==> config.mk <==
export PLATFORM = asap7
export DESIGN_NAME = quarter_seq_ctrl
export DESIGN_NICKNAME = d
export VERILOG_FILES = /design/src/rtl/quarter_seq_ctrl.sv
export SDC_FILE = /design/constraint.sdc
export NUM_CORES = 1
export LEC_CHECK = 0
export BUFFER_PORTS_ARGS = -buffer_cell BUFx2_ASAP7_75t_R
export CORE_MARGIN = 1.5
export CORE_UTILIZATION = 40
export CORNER = BC
export DETAILED_ROUTE_END_ITERATION = 8
export GPL_TIMING_DRIVEN = 0
export SETUP_SLACK_MARGIN = 30.0
export SYNTH_ARGS = -nofsm -noshare
export SYNTH_HDL_FRONTEND = slang
export SYNTH_SLANG_ARGS = --single-unit
==> constraint.sdc <==
# times in ps, capacitances in fF
create_clock -name clk -period 600 [get_ports clk]
set_clock_uncertainty 5 [all_clocks]
set_input_delay 90 -clock clk [delete_from_list [all_inputs] [get_ports clk]]
set_output_delay 90 -clock clk [all_outputs]
set_load 1 [all_outputs]
==> src/rtl/quarter_seq_ctrl.sv <==
// rtl/quarter_seq_ctrl.sv - issue/accumulate sequencer for one 4x4 fusible quarter unit
// Optional QUARTER_SEQ_SAT_EN: saturating accumulate instead of wrap-around.
module quarter_seq_ctrl #(
    parameter int ACC_W  = 24,
    parameter int QU_LAT = 1
) (
    input  logic             clk,
    input  logic             rst_n,
    input  logic             in_valid,
    output logic             in_ready,
    input  logic [7:0]       in_a,
    input  logic [7:0]       in_b,
    input  logic [1:0]       in_mode,
    input  logic             in_signed,
    input  logic             in_last,
    output logic             out_valid,
    input  logic             out_ready,
    output logic [ACC_W-1:0] out_data,
    output logic             err,
    output logic [3:0]       qu_a,
    output logic [3:0]       qu_b,
    output logic [1:0]       qu_sa,
    output logic [1:0]       qu_sb,
    output logic             qu_sft_ctrl_1,
    output logic             qu_sft_ctrl_2,
    output logic [1:0]       qu_sft_ctrl_3,
    input  logic [15:0]      qu_out
);
    localparam logic [1:0] S_IDLE  = 2'd0;
    localparam logic [1:0] S_ISSUE = 2'd1;
    localparam logic [1:0] S_DRAIN = 2'd2;
    localparam logic [1:0] S_HOLD  = 2'd3;
    localparam logic [1:0] M_4B    = 2'b00;
    localparam logic [1:0] M_8B    = 2'b01;
    localparam logic [1:0] M_2B    = 2'b10;
    localparam logic [1:0] M_RSVD  = 2'b11;
    // Headroom for a 17-bit signed product shifted by 8 plus the accumulator.
    localparam int EXT_W = ACC_W + 10;

    logic [1:0]       state;
    logic [7:0]       a_r, b_r;
    logic [1:0]       mode_r;
    logic             signed_r, last_r;
    logic [1:0]       pass;
    logic [ACC_W-1:0] acc;

    logic [QU_LAT-1:0] dl_valid, dl_pk, dl_ext;
    logic [3:0]        dl_shift [QU_LAT];

    logic       issuing, a_hi, b_hi, last_pass, iss_pk, iss_ext;
    logic [3:0] iss_shift;

    assign issuing   = (state == S_ISSUE);
    assign a_hi      = (mode_r == M_8B) && pass[0];
    assign b_hi      = (mode_r == M_8B) && pass[1];
    assign last_pass = (mode_r != M_8B) || (pass == 2'd3);
    assign iss_pk    = (mode_r == M_2B);
    assign iss_shift = {a_hi & b_hi, a_hi ^ b_hi, 2'b00};
    assign iss_ext   = (|qu_sa) | (|qu_sb);

    always_comb begin
        qu_a          = 4'd0;
        qu_b          = 4'd0;
        qu_sa         = 2'b00;
        qu_sb         = 2'b00;
        qu_sft_ctrl_1 = 1'b0;
        qu_sft_ctrl_2 = 1'b0;
        qu_sft_ctrl_3 = 2'b00;
        if (issuing) begin
            qu_a = a_hi ? a_r[7:4] : a_r[3:0];
            qu_b = b_hi ? b_r[7:4] : b_r[3:0];
            if (iss_pk) begin
                qu_sa = {2{signed_r}};
                qu_sb = {2{signed_r}};
            end else begin
                // Only the slice carrying the operand MSB is signed.
                qu_sa = {signed_r & ((mode_r == M_4B) | a_hi), 1'b0};
                qu_sb = {signed_r & ((mode_r == M_4B) | b_hi), 1'b0};
                {qu_sft_ctrl_3, qu_sft_ctrl_2, qu_sft_ctrl_1} = 4'b1011;
            end
        end
    end

    logic                    tail_valid, tail_pk, tail_ext;
    logic [3:0]              tail_shift;
    logic signed [EXT_W-1:0] cap, addend, sum;
    logic [ACC_W-1:0]        acc_next;

    assign tail_valid = dl_valid[QU_LAT-1];
    assign tail_pk    = dl_pk[QU_LAT-1];
    assign tail_ext   = dl_ext[QU_LAT-1];
    assign tail_shift = dl_shift[QU_LAT-1];

    always_comb begin
        cap = '0;
        if (tail_pk) begin
            for (int i = 0; i < 4; i++)
                cap = cap + {{(EXT_W-4){tail_ext & qu_out[4*i+3]}}, qu_out[4*i +: 4]};
        end else begin
            cap = {{(EXT_W-16){tail_ext & qu_out[15]}}, qu_out};
        end
        addend = cap <<< tail_shift;
        sum    = {{(EXT_W-ACC_W){acc[ACC_W-1]}}, acc} + addend;
    end

`ifdef QUARTER_SEQ_SAT_EN
    logic ovf;
    assign ovf      = !((&sum[EXT_W-1:ACC_W-1]) || !(|sum[EXT_W-1:ACC_W-1]));
    assign acc_next = ovf ? {sum[EXT_W-1], {(ACC_W-1){~sum[EXT_W-1]}}} : sum[ACC_W-1:0];
`else
    logic unused_sum_hi;
    assign unused_sum_hi = ^sum[EXT_W-1:ACC_W];
    assign acc_next      = sum[ACC_W-1:0];
`endif

    always_ff @(posedge clk or negedge rst_n) begin
        if (!rst_n) begin
            dl_valid <= '0;
            dl_pk    <= '0;
            dl_ext   <= '0;
            for (int i = 0; i < QU_LAT; i++) dl_shift[i] <= 4'd0;
        end else begin
            dl_valid[0] <= issuing;
            dl_pk[0]    <= iss_pk;
            dl_ext[0]   <= iss_ext;
            dl_shift[0] <= iss_shift;
            for (int i = 1; i < QU_LAT; i++) begin
                dl_valid[i] <= dl_valid[i-1];
                dl_pk[i]    <= dl_pk[i-1];
                dl_ext[i]   <= dl_ext[i-1];
                dl_shift[i] <= dl_shift[i-1];
            end
        end
    end

    always_ff @(posedge clk or negedge rst_n) begin
        if (!rst_n) begin
            state    <= S_IDLE;
            a_r      <= 8'd0;
            b_r      <= 8'd0;
            mode_r   <= 2'b00;
            signed_r <= 1'b0;
            last_r   <= 1'b0;
            pass     <= 2'd0;
            acc      <= '0;
            err      <= 1'b0;
        end else begin
            err <= 1'b0;
            if (state == S_HOLD && out_ready) acc <= '0;
            else if (tail_valid)              acc <= acc_next;
            case (state)
                S_IDLE: if (in_valid) begin
                    a_r      <= in_a;
                    b_r      <= in_b;
                    mode_r   <= in_mode;
                    signed_r <= in_signed;
                    last_r   <= in_last;
                    pass     <= 2'd0;
                    if (in_mode == M_RSVD) begin
                        err   <= 1'b1;
                        state <= S_DRAIN;
                    end else begin
                        state <= S_ISSUE;
                    end
                end
                S_ISSUE: begin
                    pass <= pass + 2'd1;
                    if (last_pass) state <= S_DRAIN;
                end
                S_DRAIN: if (!(|dl_valid)) state <= last_r ? S_HOLD : S_IDLE;
                default: if (out_ready) state <= S_IDLE;
            endcase
        end
    end

    assign in_ready  = (state == S_IDLE);
    assign out_valid = (state == S_HOLD);
    assign out_data  = out_valid ? acc : '0;

endmodule

# After elaboration in Yosys (flattened, before gate mapping)
# Cells that the tools add are included.
# W data, S select, Z words.
# op_classes
muxes	28
shift	1
bitwise	11
addsub	5
eq_ne	11
reduce_logical	14
# ops
op	n
$mux W24	3
$mux W34	1
$sshl A34 B4 Y24	1
$mux W2	13
$add A24 B24 Y24	1
$mux W4	4
$eq A2 B2 Y1 const B	5
$add A7 B5 Y8	1
$add A6 B5 Y7	1
$and A1 B1 Y1	7
$add A5 B5 Y6	1
$pmux W2 S3	1
$mux W1	5
$eq A2 B1 Y1 const B	2
$logic_not A2 Y1	2
$ne A2 B1 Y1 const B	2
$ne A2 B2 Y1 const B	2
$pmux W2 S2	1
$reduce_and A2 Y1	2
$reduce_and A4 Y1	1
$reduce_bool A2 Y1	2
$reduce_bool A4 Y1	1
$reduce_or A2 Y1	2
$logic_and A1 B1 Y1	3
4 further kinds	6
# totals
input_bits	40
regBits	54
wordCells	83
out_inout_bits	43

# Depth between registers and ports, before layout
# Gate-level depths: netlist of the first run.
# logic_depth
ltp_word	9
depth_mapped	23
depth_no_buf	23

# Worst setup path before layout of the first run
# No wires, ideal clock.
# synth_timing
kind	in2reg
startpoint	input qu_out[7]
endpoint	register acc[18]
cell_stages	18
required_ps	589.7
t_arrival_ps	602.0
setup_time_ps	5.3
n_path_buf	1
slack_ps	-12.2
cell_sequence	FAx1 -> FAx1 -> MAJx2 -> MAJx2 -> FAx1 -> NAND2x1 -> OA211x2 -> OR3x2 -> XNOR2x1 -> OR4x1 -> OA211x2 -> OA31x2 -> OA21x2 -> OA211x2 -> BUFx6f -> XNOR2x1 -> OA211x2 -> AO21x2
# synth_between
elab_chain_cells	9
# synth_lines
item	line_no	rtl
from (decl)	27	input logic [15:0] qu_out
$and A1 B1 Y1	98	cap = cap + {{(EXT_W-4){tail_ext & qu_out[4*i+3]}}, qu_out[4*i +: 4]};
$add A5 B5 Y6	98	
$add A6 B5 Y7	98	
$add A7 B5 Y8	98	
$mux W34 *	96	if (tail_pk) begin
$sshl A34 B4 Y24 *	102	addend = cap <<< tail_shift;
$add A24 B24 Y24 *	103	sum = {{(EXT_W-ACC_W){acc[ACC_W-1]}}, acc} + addend;
$mux W24 *	150	else if (tail_valid) acc <= acc_next;
$mux W24 *	149	if (state == S_HOLD && out_ready) acc <= '0;
to (signal assigned)	150	
to (decl)	45	logic [ACC_W-1:0] acc;
# Every way passes the cells marked *; elsewhere a longest branch is shown, timed or not. The select of a mux whose other input is x is not followed.
# A chain may end at the register's enable or synchronous reset.

# Worst setup path in the final report of the first run
# layout_timing
startpoint	input qu_out[10]
endpoint	register acc[15]
# layout_between
elab_chain_cells	7
# layout_lines
item	line_no
$add A6 B5 Y7	98
$add A7 B5 Y8	98
$mux W34 *	96
$sshl A34 B4 Y24 *	102
$add A24 B24 Y24 *	103
$mux W24 *	150
$mux W24 *	149
# Marked as above.

==> run metrics, run 1 <==
Static Leak 55.66 nW; number of buffers on the longest clock path 2; layout cell share with drive strength beyond 1 46.02%; instance count along the most critical hold path 1; Site Rows 50; root buffer cell BUFx4_ASAP7_75t_R; placement-stage cell area between 80 and 90 um2; final layout net count roughly 830; transition at the pin with the smallest max-transition slack between 150 and 200 ps; Final Slew Violations 0; most common cell type on the critical path FAx1_ASAP7_75t_R; slew margin rel. a little over two fifths; outcome finished clean; Period Utilization, post-route 96.80%; post-layout min period 580.8 ps; DRT antenna net count 0; Synth top area share 26.59%; max-cap violation count 0; Distinct cells, synth 42; element type at the critical path start input pin; Starting Density 41.26%; reg2reg path depth 19; CTS tree built; I/O Buffers between 80 and 90; number of synthesis warnings 1; number of H-tree levels 2; y dimension of the die between 15 and 20 um; Avg Synthesized Cell Area 0.1248 um2; Hold Slack between 30 and 40 ps; final count of hold timing violations 0; area taken by flip-flops and latches between 20 and 25 um2; overall routing resource usage 7.726%; mapped cell area slightly below 80 um2; data arrival time at the worst-slack endpoint about 600 ps; endpoints failing setup 0; main area contributors after synthesis DFFASRHQNx1_ASAP7_75t_R (27%), XNOR2x2_ASAP7_75t_R (6.7%), AO21x1_ASAP7_75t_R (6.5%); die area ~280 um2; total non-filler cell area in the finished layout 91.96 um2; global placer's final weighted congestion roughly 0.6; drt via density 6.892; classification of the worst setup path input pin to register; class of the tightest hold or removal check register to register; x dimension of the die between 15 and 20 um; Critical Path Stages 20; Worst path slowest cell FAx1_ASAP7_75t_R; clock-pin slew reported for the worst setup and hold paths after clock tree synthesis about 26 ps; unrepaired setup endpoints after global routing true; post-synthesis instance total 617; number of I/O pins between 80 and 90; dominant delay contributor by cell family on the critical path adder cells; area used by multi-input combinational logic 50.93 um2; vias after detailed routing between 6k and 7k; count of buffer and inverter cells on the critical path 3; cell type with the highest aggregate area in the netlist DFFASRHQNx1_ASAP7_75t_R; ordered cell list for the critical path BUFx12f, FAx1, FAx1, FAx1, INVx1, FAx1, BUFx3, AND2x4, OR3x1, FAx1, FAx1, MAJx2, MAJx2, OA222x2, OA21x2, OR2x2, MAJx2, XOR2x2, OA211x2, AOI21x1; pin count of the biggest net entering global routing 55; antenna cell count 0; Fin Setup TNS 0 ps; total global routing overflow 0; drt wl/cell about 2.1 um; drt initial violations 128; capturing element type of the critical path register; Setup Slack @ Placement -69.93 ps; register bit count reported by yosys 54; fillcell total 1033; number of buffers created by CTS 5; first-pass GRT wire length between 2000 and 3000 um; worst skew pair latency about 47 ps; timing-limited maximum frequency approximately 1700 MHz; DPL Wire Length 1481 um; largest incremental delay on the critical path 64 ps; core area roughly 190 um2; hold-fix buffer count after cts 0; CTS sink count between 50 and 60; data required time at the worst endpoint roughly 630 ps; Area Growth Syn to Fin 19.43%; share of the yosys chip area belonging to registers between 20% and 30%; via count of the first global-routing pass ~5.7k; detailed-routing iteration count for the pre-antenna-repair pass 4; final worst setup slack ~19 ps; total detailed-routing wirelength roughly 1800 um; IR Drop Worst-Case VDD about 4.4 mV; DRC violations left 0; power density cells 17830 nW/um2; critical path fanouts, max 5
[timing repair]
action | 4_1_cts | 5_1_grt
gates resized for setup | 22 | 5
endpoints found under the setup margin | 9 | 9
pin swaps | 32 | 21
setup buffers | 15 | 4
[routing by layer]
| layer | global-route usage (%) | wire, um | up-vias |
|---|---|---|---|
| M1 | - | - | 2339 |
| M2 | 16.80 | 707 | 3367 |
| M3 | 16.73 | 934 | 298 |
| M4 | 2.157 | 140 | 47 |
| M5 | 1.562 | 49 | 0 |
| M6 | 0 | 0 | 0 |
| M7 | 0 | 0 | - |
[cell usage after synthesis (all sizes together)]
cell type	number
AO33	1
XNOR2	34
OAI21	10
BUF	35
TIELO	1
OA211	34
OA22	6
NAND2	42
AND2	52
OA33	1
OR2	21
AO22	6
NAND3	1
AOI211	1
XOR2	6
AO21	58
OAI22	12
OR4	8
OA222	1
MAJ	16
OR3	29
DFFASRHQN	54
NOR3	2
AND3	17
OR5	4
AOI21	7
OA21	32
NOR2	33
AND4	2
INV	66
TIEHI	1
AO221	1
AO32	1
FA	14
AO31	5
OA31	3
[report_power, final]
part / internal, mW / leakage, nW / switching (mW)
clock network: 0.0254 / 0.659 / 0.0530
logic: 0.678 / 48.9 / 0.603
registers: 0.219 / 6.06 / 0.0610
[worst reg2reg max path: stages (launching register included)]
cell and delay [ps]:
DFFASRHQNx1_ASAP7_75t_R 56, BUFx2_ASAP7_75t_R 31, BUFx2_ASAP7_75t_R 31, NAND2x1_ASAP7_75t_R 23
OR3x1_ASAP7_75t_R 26, INVx1_ASAP7_75t_R 9, FAx1_ASAP7_75t_R 18, FAx1_ASAP7_75t_R 21
INVx1_ASAP7_75t_R 13, FAx1_ASAP7_75t_R 31, FAx1_ASAP7_75t_R 26, MAJx2_ASAP7_75t_R 26
MAJx2_ASAP7_75t_R 23, OA222x2_ASAP7_75t_R 24, OA21x2_ASAP7_75t_R 22, OR2x2_ASAP7_75t_R 19
MAJx2_ASAP7_75t_R 25, XOR2x2_ASAP7_75t_R 24, OA211x2_ASAP7_75t_R 23, AOI21x1_ASAP7_75t_R 10
[worst paths after layout]
check                            start       end  slack (ps)
setup reg to reg           dl_shift[2]   acc[15]         106
hold reg to reg                 acc[1]    acc[1]          34
setup / recovery            qu_out[10]   acc[15]          19
min in group asynchronous        rst_n   acc[13]          72
max in group asynchronous        rst_n  signed_r         481
hold / removal                  acc[1]    acc[1]          34
[registers in the layout (all words and copies together), names as in the netlist]
signal / flops
acc: 24
a_r: 8
b_r: 8
dl_shift: 2
mode_r: 2
pass: 2
state: 2
dl_ext: 1
dl_pk: 1
dl_valid: 1
err: 1
last_r: 1
signed_r: 1
[through the flow]
stage / std cells / power, mW / util [%]
after global routing: 878 / 1.699 / 49.27
after global placement: 851 / 1.491 / 47.23
after floorplan: 670 / 1.351 / -
after CTS: 874 / 1.627 / 48.91
after detailed placement: 851 / 1.502 / 47.23
final: 878 / 1.640 / 49.27
[cells in the final DEF, fill, tap and decap left out, types with 3 or more instances in the layout]
master                   instances
BUFx2_ASAP7_75t_R              105
INVx1_ASAP7_75t_R               65
AO21x1_ASAP7_75t_R              57
DFFASRHQNx1_ASAP7_75t_R         54
TIEHIx1_ASAP7_75t_R             54
AND2x2_ASAP7_75t_R              51
NAND2x1_ASAP7_75t_R             41
OA211x2_ASAP7_75t_R             34
NOR2x1_ASAP7_75t_R              33
XNOR2x2_ASAP7_75t_R             32
OA21x2_ASAP7_75t_R              32
OR3x1_ASAP7_75t_R               28
OR2x2_ASAP7_75t_R               21
BUFx3_ASAP7_75t_R               21
AND3x1_ASAP7_75t_R              17
MAJx2_ASAP7_75t_R               16
FAx1_ASAP7_75t_R                14
OAI22x1_ASAP7_75t_R             12
OAI21x1_ASAP7_75t_R             10
OR4x1_ASAP7_75t_R                8
AOI21x1_ASAP7_75t_R              7
XOR2x2_ASAP7_75t_R               6
OA22x2_ASAP7_75t_R               6
BUFx6f_ASAP7_75t_R               5
AO31x2_ASAP7_75t_R               5
AO22x1_ASAP7_75t_R               5
BUFx4_ASAP7_75t_R                5
OR5x1_ASAP7_75t_R                4
BUFx12f_ASAP7_75t_R              4
OA31x2_ASAP7_75t_R               3
[cell type report]
type	instances	share of cell area, %
multi-input combinational	460	55.38
sequential	54	22.26
timing repair buffer	100	9.275
tap	100	3.171
inverter	66	3.155
buffer	35	2.981
tie	55	2.616
clock inverter	3	0.6025
clock buffer	5	0.5549
[kinds of logic after synthesis]
family | after synthesis | synth area share [%]
AND/OR/NAND/NOR | 211 | 24.62
flip-flops | 54 | 26.59
adder cells (fa/ha/maj) | 30 | 6.438
AO/OA/AOI/OAI | 179 | 26.55
other | 2 | 0.1136
XOR/XNOR | 40 | 8.370
buffers and inverters | 101 | 7.328
(Power assumes the default switching activity.)
==> run 2, diff against run 1 <==
--- a/config.mk
+++ b/config.mk
@@ -9,6 +9,7 @@
 export CORE_MARGIN = 1.5
 export CORE_UTILIZATION = 40
 export CORNER = BC
+export CTS_BUF_LIST = BUFx8_ASAP7_75t_R BUFx16f_ASAP7_75t_R
 export DETAILED_ROUTE_END_ITERATION = 8
 export GPL_TIMING_DRIVEN = 0
 export SETUP_SLACK_MARGIN = 30.0
==> run 2 against run 1 <==
Net effect:
- die area unchanged
- critical path depth unchanged
- design area increased by 0.40%
- via count is essentially flat
- sequential power is essentially flat
- maximum frequency down 1.3%
- non-clock buffer count is the same
- utilization is 0.20 points higher
- first-iteration DRC count grew 6.3%
==> run metrics, run 2 (synthesis results as in run 1) <==
final count of hold timing violations 0; classification of the worst setup path input pin to register; CTS sink count 54; unrepaired setup endpoints after global routing true; capturing element type of the critical path register; Setup Slack @ Placement -69.93 ps; largest incremental delay on the critical path about 64 ps; timing-limited maximum frequency roughly 1700 MHz; number of I/O pins 83; number of H-tree levels 2; ordered cell list for the critical path BUFx12f, FAx1, FAx1, FAx1, INVx1, FAx1, BUFx3, AND2x4, OR3x1, FAx1, FAx1, MAJx2, MAJx2, OA222x2, OA21x2, OR2x2, MAJx2, XOR2x2, OA211x2, AOI21x1; critical path fanouts, max 5; Worst path slowest cell FAx1_ASAP7_75t_R; drt initial violations approximately 140; class of the tightest hold or removal check register to register; most frequent cells in the layout BUFx2_ASAP7_75t_R (105), INVx1_ASAP7_75t_R (65), AO21x1_ASAP7_75t_R (57), DFFASRHQNx1_ASAP7_75t_R (54), TIEHIx1_ASAP7_75t_R (54); Period Utilization, post-route 98.08%; drt wl/cell 2.090 um; core area between 150 and 200 um2; Final Slew Violations 0; outcome finished clean; max-cap violation count 0; I/O Buffers 81; Area Growth Syn to Fin 19.90%; max layer used M5; DRT antenna net count 0; DPL Wire Length approximately 1500 um; layout cell share with drive strength beyond 1 a little under half; worst skew pair latency 40 ps; transition at the pin with the smallest max-transition slack 188.4 ps; routed length on M2 approximately 700 um; power consumption 1.661 mW; final worst setup slack approximately 12 ps; vias after detailed routing just over 6k; global placer's final weighted congestion 0.6040; M3 layer wire length in the routed design approximately 940 um; number of buffers created by CTS 5; final layout net count 831; M4 wire length between 100 and 150 um; data required time at the worst endpoint a little over 600 ps; root buffer cell BUFx8_ASAP7_75t_R; CTS tree built; Site Rows 50; first-pass GRT wire length between 2000 and 3000 um; total detailed-routing wirelength 1835 um; die area between 200 and 300 um2; most common cell type on the critical path FAx1_ASAP7_75t_R; detailed-routing iteration count for the pre-antenna-repair pass 4; slew margin rel. 41.12%; pin count of the biggest net entering global routing between 50 and 60; data arrival time at the worst-slack endpoint 611 ps; Regs by FF count acc (24), a_r (8), b_r (8); Largest register FFs 24; drt via density between 6 and 7; x dimension of the die approximately 17 um; most frequent standard cell in the layout excluding fill and tap cells BUFx2_ASAP7_75t_R; largest register by flop count acc; Starting Density approximately two fifths; clock-pin slew reported for the worst setup and hold paths after clock tree synthesis between 15 and 20 ps; post-layout min period ~600 ps; power density cells around 18000 nW/um2; DRC violations left 0; element type at the critical path start input pin; endpoints failing setup 0; overall routing resource usage 7.714%; Static Leak approximately 56 nW; antenna cell count 0; number of buffers on the longest clock path 2; y dimension of the die between 15 and 20 um; total global routing overflow 0; IR Drop Worst-Case VDD around 4.7 mV; via count of the first global-routing pass 5717
## run 2: changes by cell type in the layout (fill, tap and decap cells not counted)
cell               delta
BUFx8_ASAP7_75t_R     +5
BUFx4_ASAP7_75t_R     -5
## run 2: power breakdown
| group | leakage (nW) | switching, mW | internal [mW] | total [mW] |
|---|---|---|---|---|
| combinational | 48.9 | 0.604 | 0.678 | 1.28 |
| sequential | 6.06 | 0.0610 | 0.220 | 0.281 |
| clock | 1.04 | 0.0545 | 0.0429 | 0.0974 |
## run 2: layout make-up
type                            count  area, um2
Fill cell                        1036      94.30
Clock buffer                        5     0.8748
Sequential cell                    54      20.47
Buffer                             35      2.741
Multi-Input combinational cell    460      50.93
Inverter                           66      2.901
Clock inverter                      3     0.5540
Tie cell                           55      2.406
Timing Repair Buffer              100      8.529
Tap cell                          100      2.916
## run 2: critical path, delay by kind of cell
kind / cells / cell delay (ps)
compound gates: 4 / 78
xor+xnor: 1 / 23
fa+ha+maj: 9 / 310
buf+inv: 3 / 46
simple gates: 3 / 59
## run 2: final timing paths
kind | to | cells after the start | startpoint | slack [ps]
max | acc[15] | 20 | qu_out[6] | 12
min | acc[1] | 1 | acc[1] | 34
max reg2reg | acc[15] | 19 | dl_shift[2] | 107
min reg2reg | acc[1] | 1 | acc[1] | 34
max in group asynchronous | signed_r | 1 | rst_n | 472
min in group asynchronous | acc[13] | 1 | rst_n | 80
## run 2: through the flow
step | setup TNS [ps] | cells | hold slack [ps] | util (%) | cell area, um2
after floorplan | -12.00 | 670 | 32.66 | - | 79.32
after global placement | -510.6 | 851 | 34.17 | 47.23 | 88.14
after detailed placement | -594.1 | 851 | 33.91 | 47.23 | 88.14
after CTS | 0 | 875 | 34.43 | 49.16 | 91.74
after global routing | -1.022 | 878 | 35.57 | 49.47 | 92.32
final | 0 | 878 | 34.50 | 49.47 | 92.32
## run 2: layer usage
layer	up-vias	track usage, %
M7	-	0
M6	0	0
M5	0	1.519
M4	50	2.157
M3	296	16.70
M2	3363	16.81
M1	2339	-
## run 2: what timing repair did
item                       CTS  global route
setup endpoints to repair   10             9
setup buffers               16             3
gates resized for setup     22             5
pin swaps                   33            19
hold buffers                 0             0
==> run 3, diff against run 2 <==
--- a/config.mk
+++ b/config.mk
@@ -12,6 +12,7 @@
 export CTS_BUF_LIST = BUFx8_ASAP7_75t_R BUFx16f_ASAP7_75t_R
 export DETAILED_ROUTE_END_ITERATION = 8
 export GPL_TIMING_DRIVEN = 0
+export MAX_ROUTING_LAYER = M5
 export SETUP_SLACK_MARGIN = 30.0
 export SYNTH_ARGS = -nofsm -noshare
 export SYNTH_HDL_FRONTEND = slang
==> run 3 against run 2 <==
Net effect:
- combinational power about the same
- largest cell class unchanged
- utilization unchanged
- sequential cell count unchanged
- maximum frequency decreased by 0.10%
- sequential power about the same
- highest routed layer unchanged
- total power about the same
- register-to-register slack about the same
- critical path type unchanged
- critical path depth unchanged
- final cell count unchanged
- non-clock buffer count unchanged
==> run metrics, run 3 (synthesis results as in run 1) <==
outcome finished clean; capturing element type of the critical path register; transition at the pin with the smallest max-transition slack 188.2 ps; largest register by flop count acc; final layout net count approximately 830; most frequent cells in the layout BUFx2_ASAP7_75t_R (105), INVx1_ASAP7_75t_R (65), AO21x1_ASAP7_75t_R (57), DFFASRHQNx1_ASAP7_75t_R (54), TIEHIx1_ASAP7_75t_R (54); total detailed-routing wirelength approximately 1800 um; Site Rows 50; final count of hold timing violations 0; slew margin rel. between 40% and 50%; worst skew pair latency 40 ps; y dimension of the die approximately 17 um; drt initial violations between 100 and 150; largest incremental delay on the critical path roughly 64 ps; detailed-routing iteration count for the pre-antenna-repair pass 4; Final Slew Violations 0; most frequent standard cell in the layout excluding fill and tap cells BUFx2_ASAP7_75t_R; total global routing overflow 0; Worst path slowest cell FAx1_ASAP7_75t_R; DPL Wire Length about 1500 um; post-layout min period around 590 ps; Layout Utilization around 50%; number of I/O pins 83; first-pass GRT wire length around 2900 um; x dimension of the die approximately 17 um; clock-pin slew reported for the worst setup and hold paths after clock tree synthesis 17 ps; Area Growth Syn to Fin 19.90%; drt via density around 6.9; most common cell type on the critical path FAx1_ASAP7_75t_R; classification of the worst setup path input pin to register; drt wl/cell 2.097 um; overall routing resource usage about a tenth; count of buffer and inverter cells on the critical path 3; data arrival time at the worst-slack endpoint 611 ps; class of the tightest hold or removal check register to register; timing-limited maximum frequency 1698 MHz; dominant delay contributor by cell family on the critical path adder cells; Regs by FF count acc (24), a_r (8), b_r (8); DRT antenna net count 0; Period Utilization, post-route slightly below 100%; DRC violations left 0; Largest register FFs 24; number of buffers created by CTS 5; max-cap violation count 0; antenna cell count 0; Starting Density roughly two fifths; number of H-tree levels 2; I/O Buffers 81; number of buffers on the longest clock path 2; power density cells ~18000 nW/um2; power consumption around 1.7 mW; pin count of the biggest net entering global routing 55; root buffer cell BUFx8_ASAP7_75t_R; Static Leak 56.04 nW; element type at the critical path start input pin; via count of the first global-routing pass 5748; layout cell share with drive strength beyond 1 46.02%; IR Drop Worst-Case VDD around 4.7 mV; endpoints failing setup 0; global placer's final weighted congestion around 0.67; ordered cell list for the critical path BUFx12f, FAx1, FAx1, FAx1, INVx1, FAx1, BUFx3, AND2x4, OR3x1, FAx1, FAx1, MAJx2, MAJx2, OA222x2, OA21x2, OR2x2, MAJx2, XOR2x2, OA211x2, AOI21x1; die area about 280 um2; unrepaired setup endpoints after global routing true; vias after detailed routing between 6k and 7k; core area approximately 190 um2; critical path fanouts, max 5; CTS sink count between 50 and 60; CTS tree built; data required time at the worst endpoint ~620 ps
-- run 3: cell counts in the layout (fill, tap and decap cells not counted) --
No cell type changed its count.
-- run 3: power by group --
| group | internal (mW) | leakage, nW | switching [mW] |
|---|---|---|---|
| clock | 0.0429 | 1.04 | 0.0545 |
| sequential | 0.220 | 6.06 | 0.0611 |
| combinational | 0.678 | 48.9 | 0.604 |
-- run 3: path summary, 6_finish.rpt --
| kind | from | endpoint | slack, ps | cells after the start |
|---|---|---|---|---|
| max | qu_out[6] | acc[15] | 11 | 20 |
| min | acc[1] | acc[1] | 34 | 1 |
| max reg2reg | dl_shift[2] | acc[15] | 106 | 19 |
| min reg2reg | acc[1] | acc[1] | 34 | 1 |
| max in group asynchronous | rst_n | signed_r | 473 | 1 |
| min in group asynchronous | rst_n | acc[13] | 81 | 1 |
-- run 3: what timing repair did --
item	in CTS	in global routing
setup buffers	16	3
setup endpoints to repair	10	9
pin swaps	33	19
resized for setup	22	5
hold buffers	0	0
-- run 3: per-layer routing --
layer / track usage [%] / wire length [um] / vias up
M1: - / - / 2339
M7: - / 0 / -
M2: 17.09 / 722 / 3375
M4: 1.951 / 130 / 50
M6: - / 0 / 0
M5: 1.959 / 64 / 0
M3: 16.36 / 923 / 301
-- run 3: final cells by class --
cell class | count | area [um2]
fillers | 1036 | 94.30
multi-input cells | 460 | 50.93
flip-flops and latches | 54 | 20.47
repair buffers | 100 | 8.529
well taps | 100 | 2.916
inverters | 66 | 2.901
plain buffers | 35 | 2.741
tie cells | 55 | 2.406
clock buffers | 5 | 0.8748
clock inverters | 3 | 0.5540
-- run 3: through the flow --
| stage | std cells | hold WS (ps) | cell area [um2] | worst slack, ps | TNS (ps) |
|---|---|---|---|---|---|
| after floorplan | 670 | 32.66 | 79.32 | -5.134 | -12.00 |
| after CTS | 875 | 34.44 | 91.74 | 13.61 | 0 |
| after global routing | 878 | 35.57 | 92.32 | -1.091 | -1.091 |
| final | 878 | 34.47 | 92.32 | 10.92 | 0 |
| after global placement | 851 | 34.17 | 88.14 | -63.04 | -511.6 |
| after detailed placement | 851 | 33.92 | 88.14 | -70.05 | -595.2 |
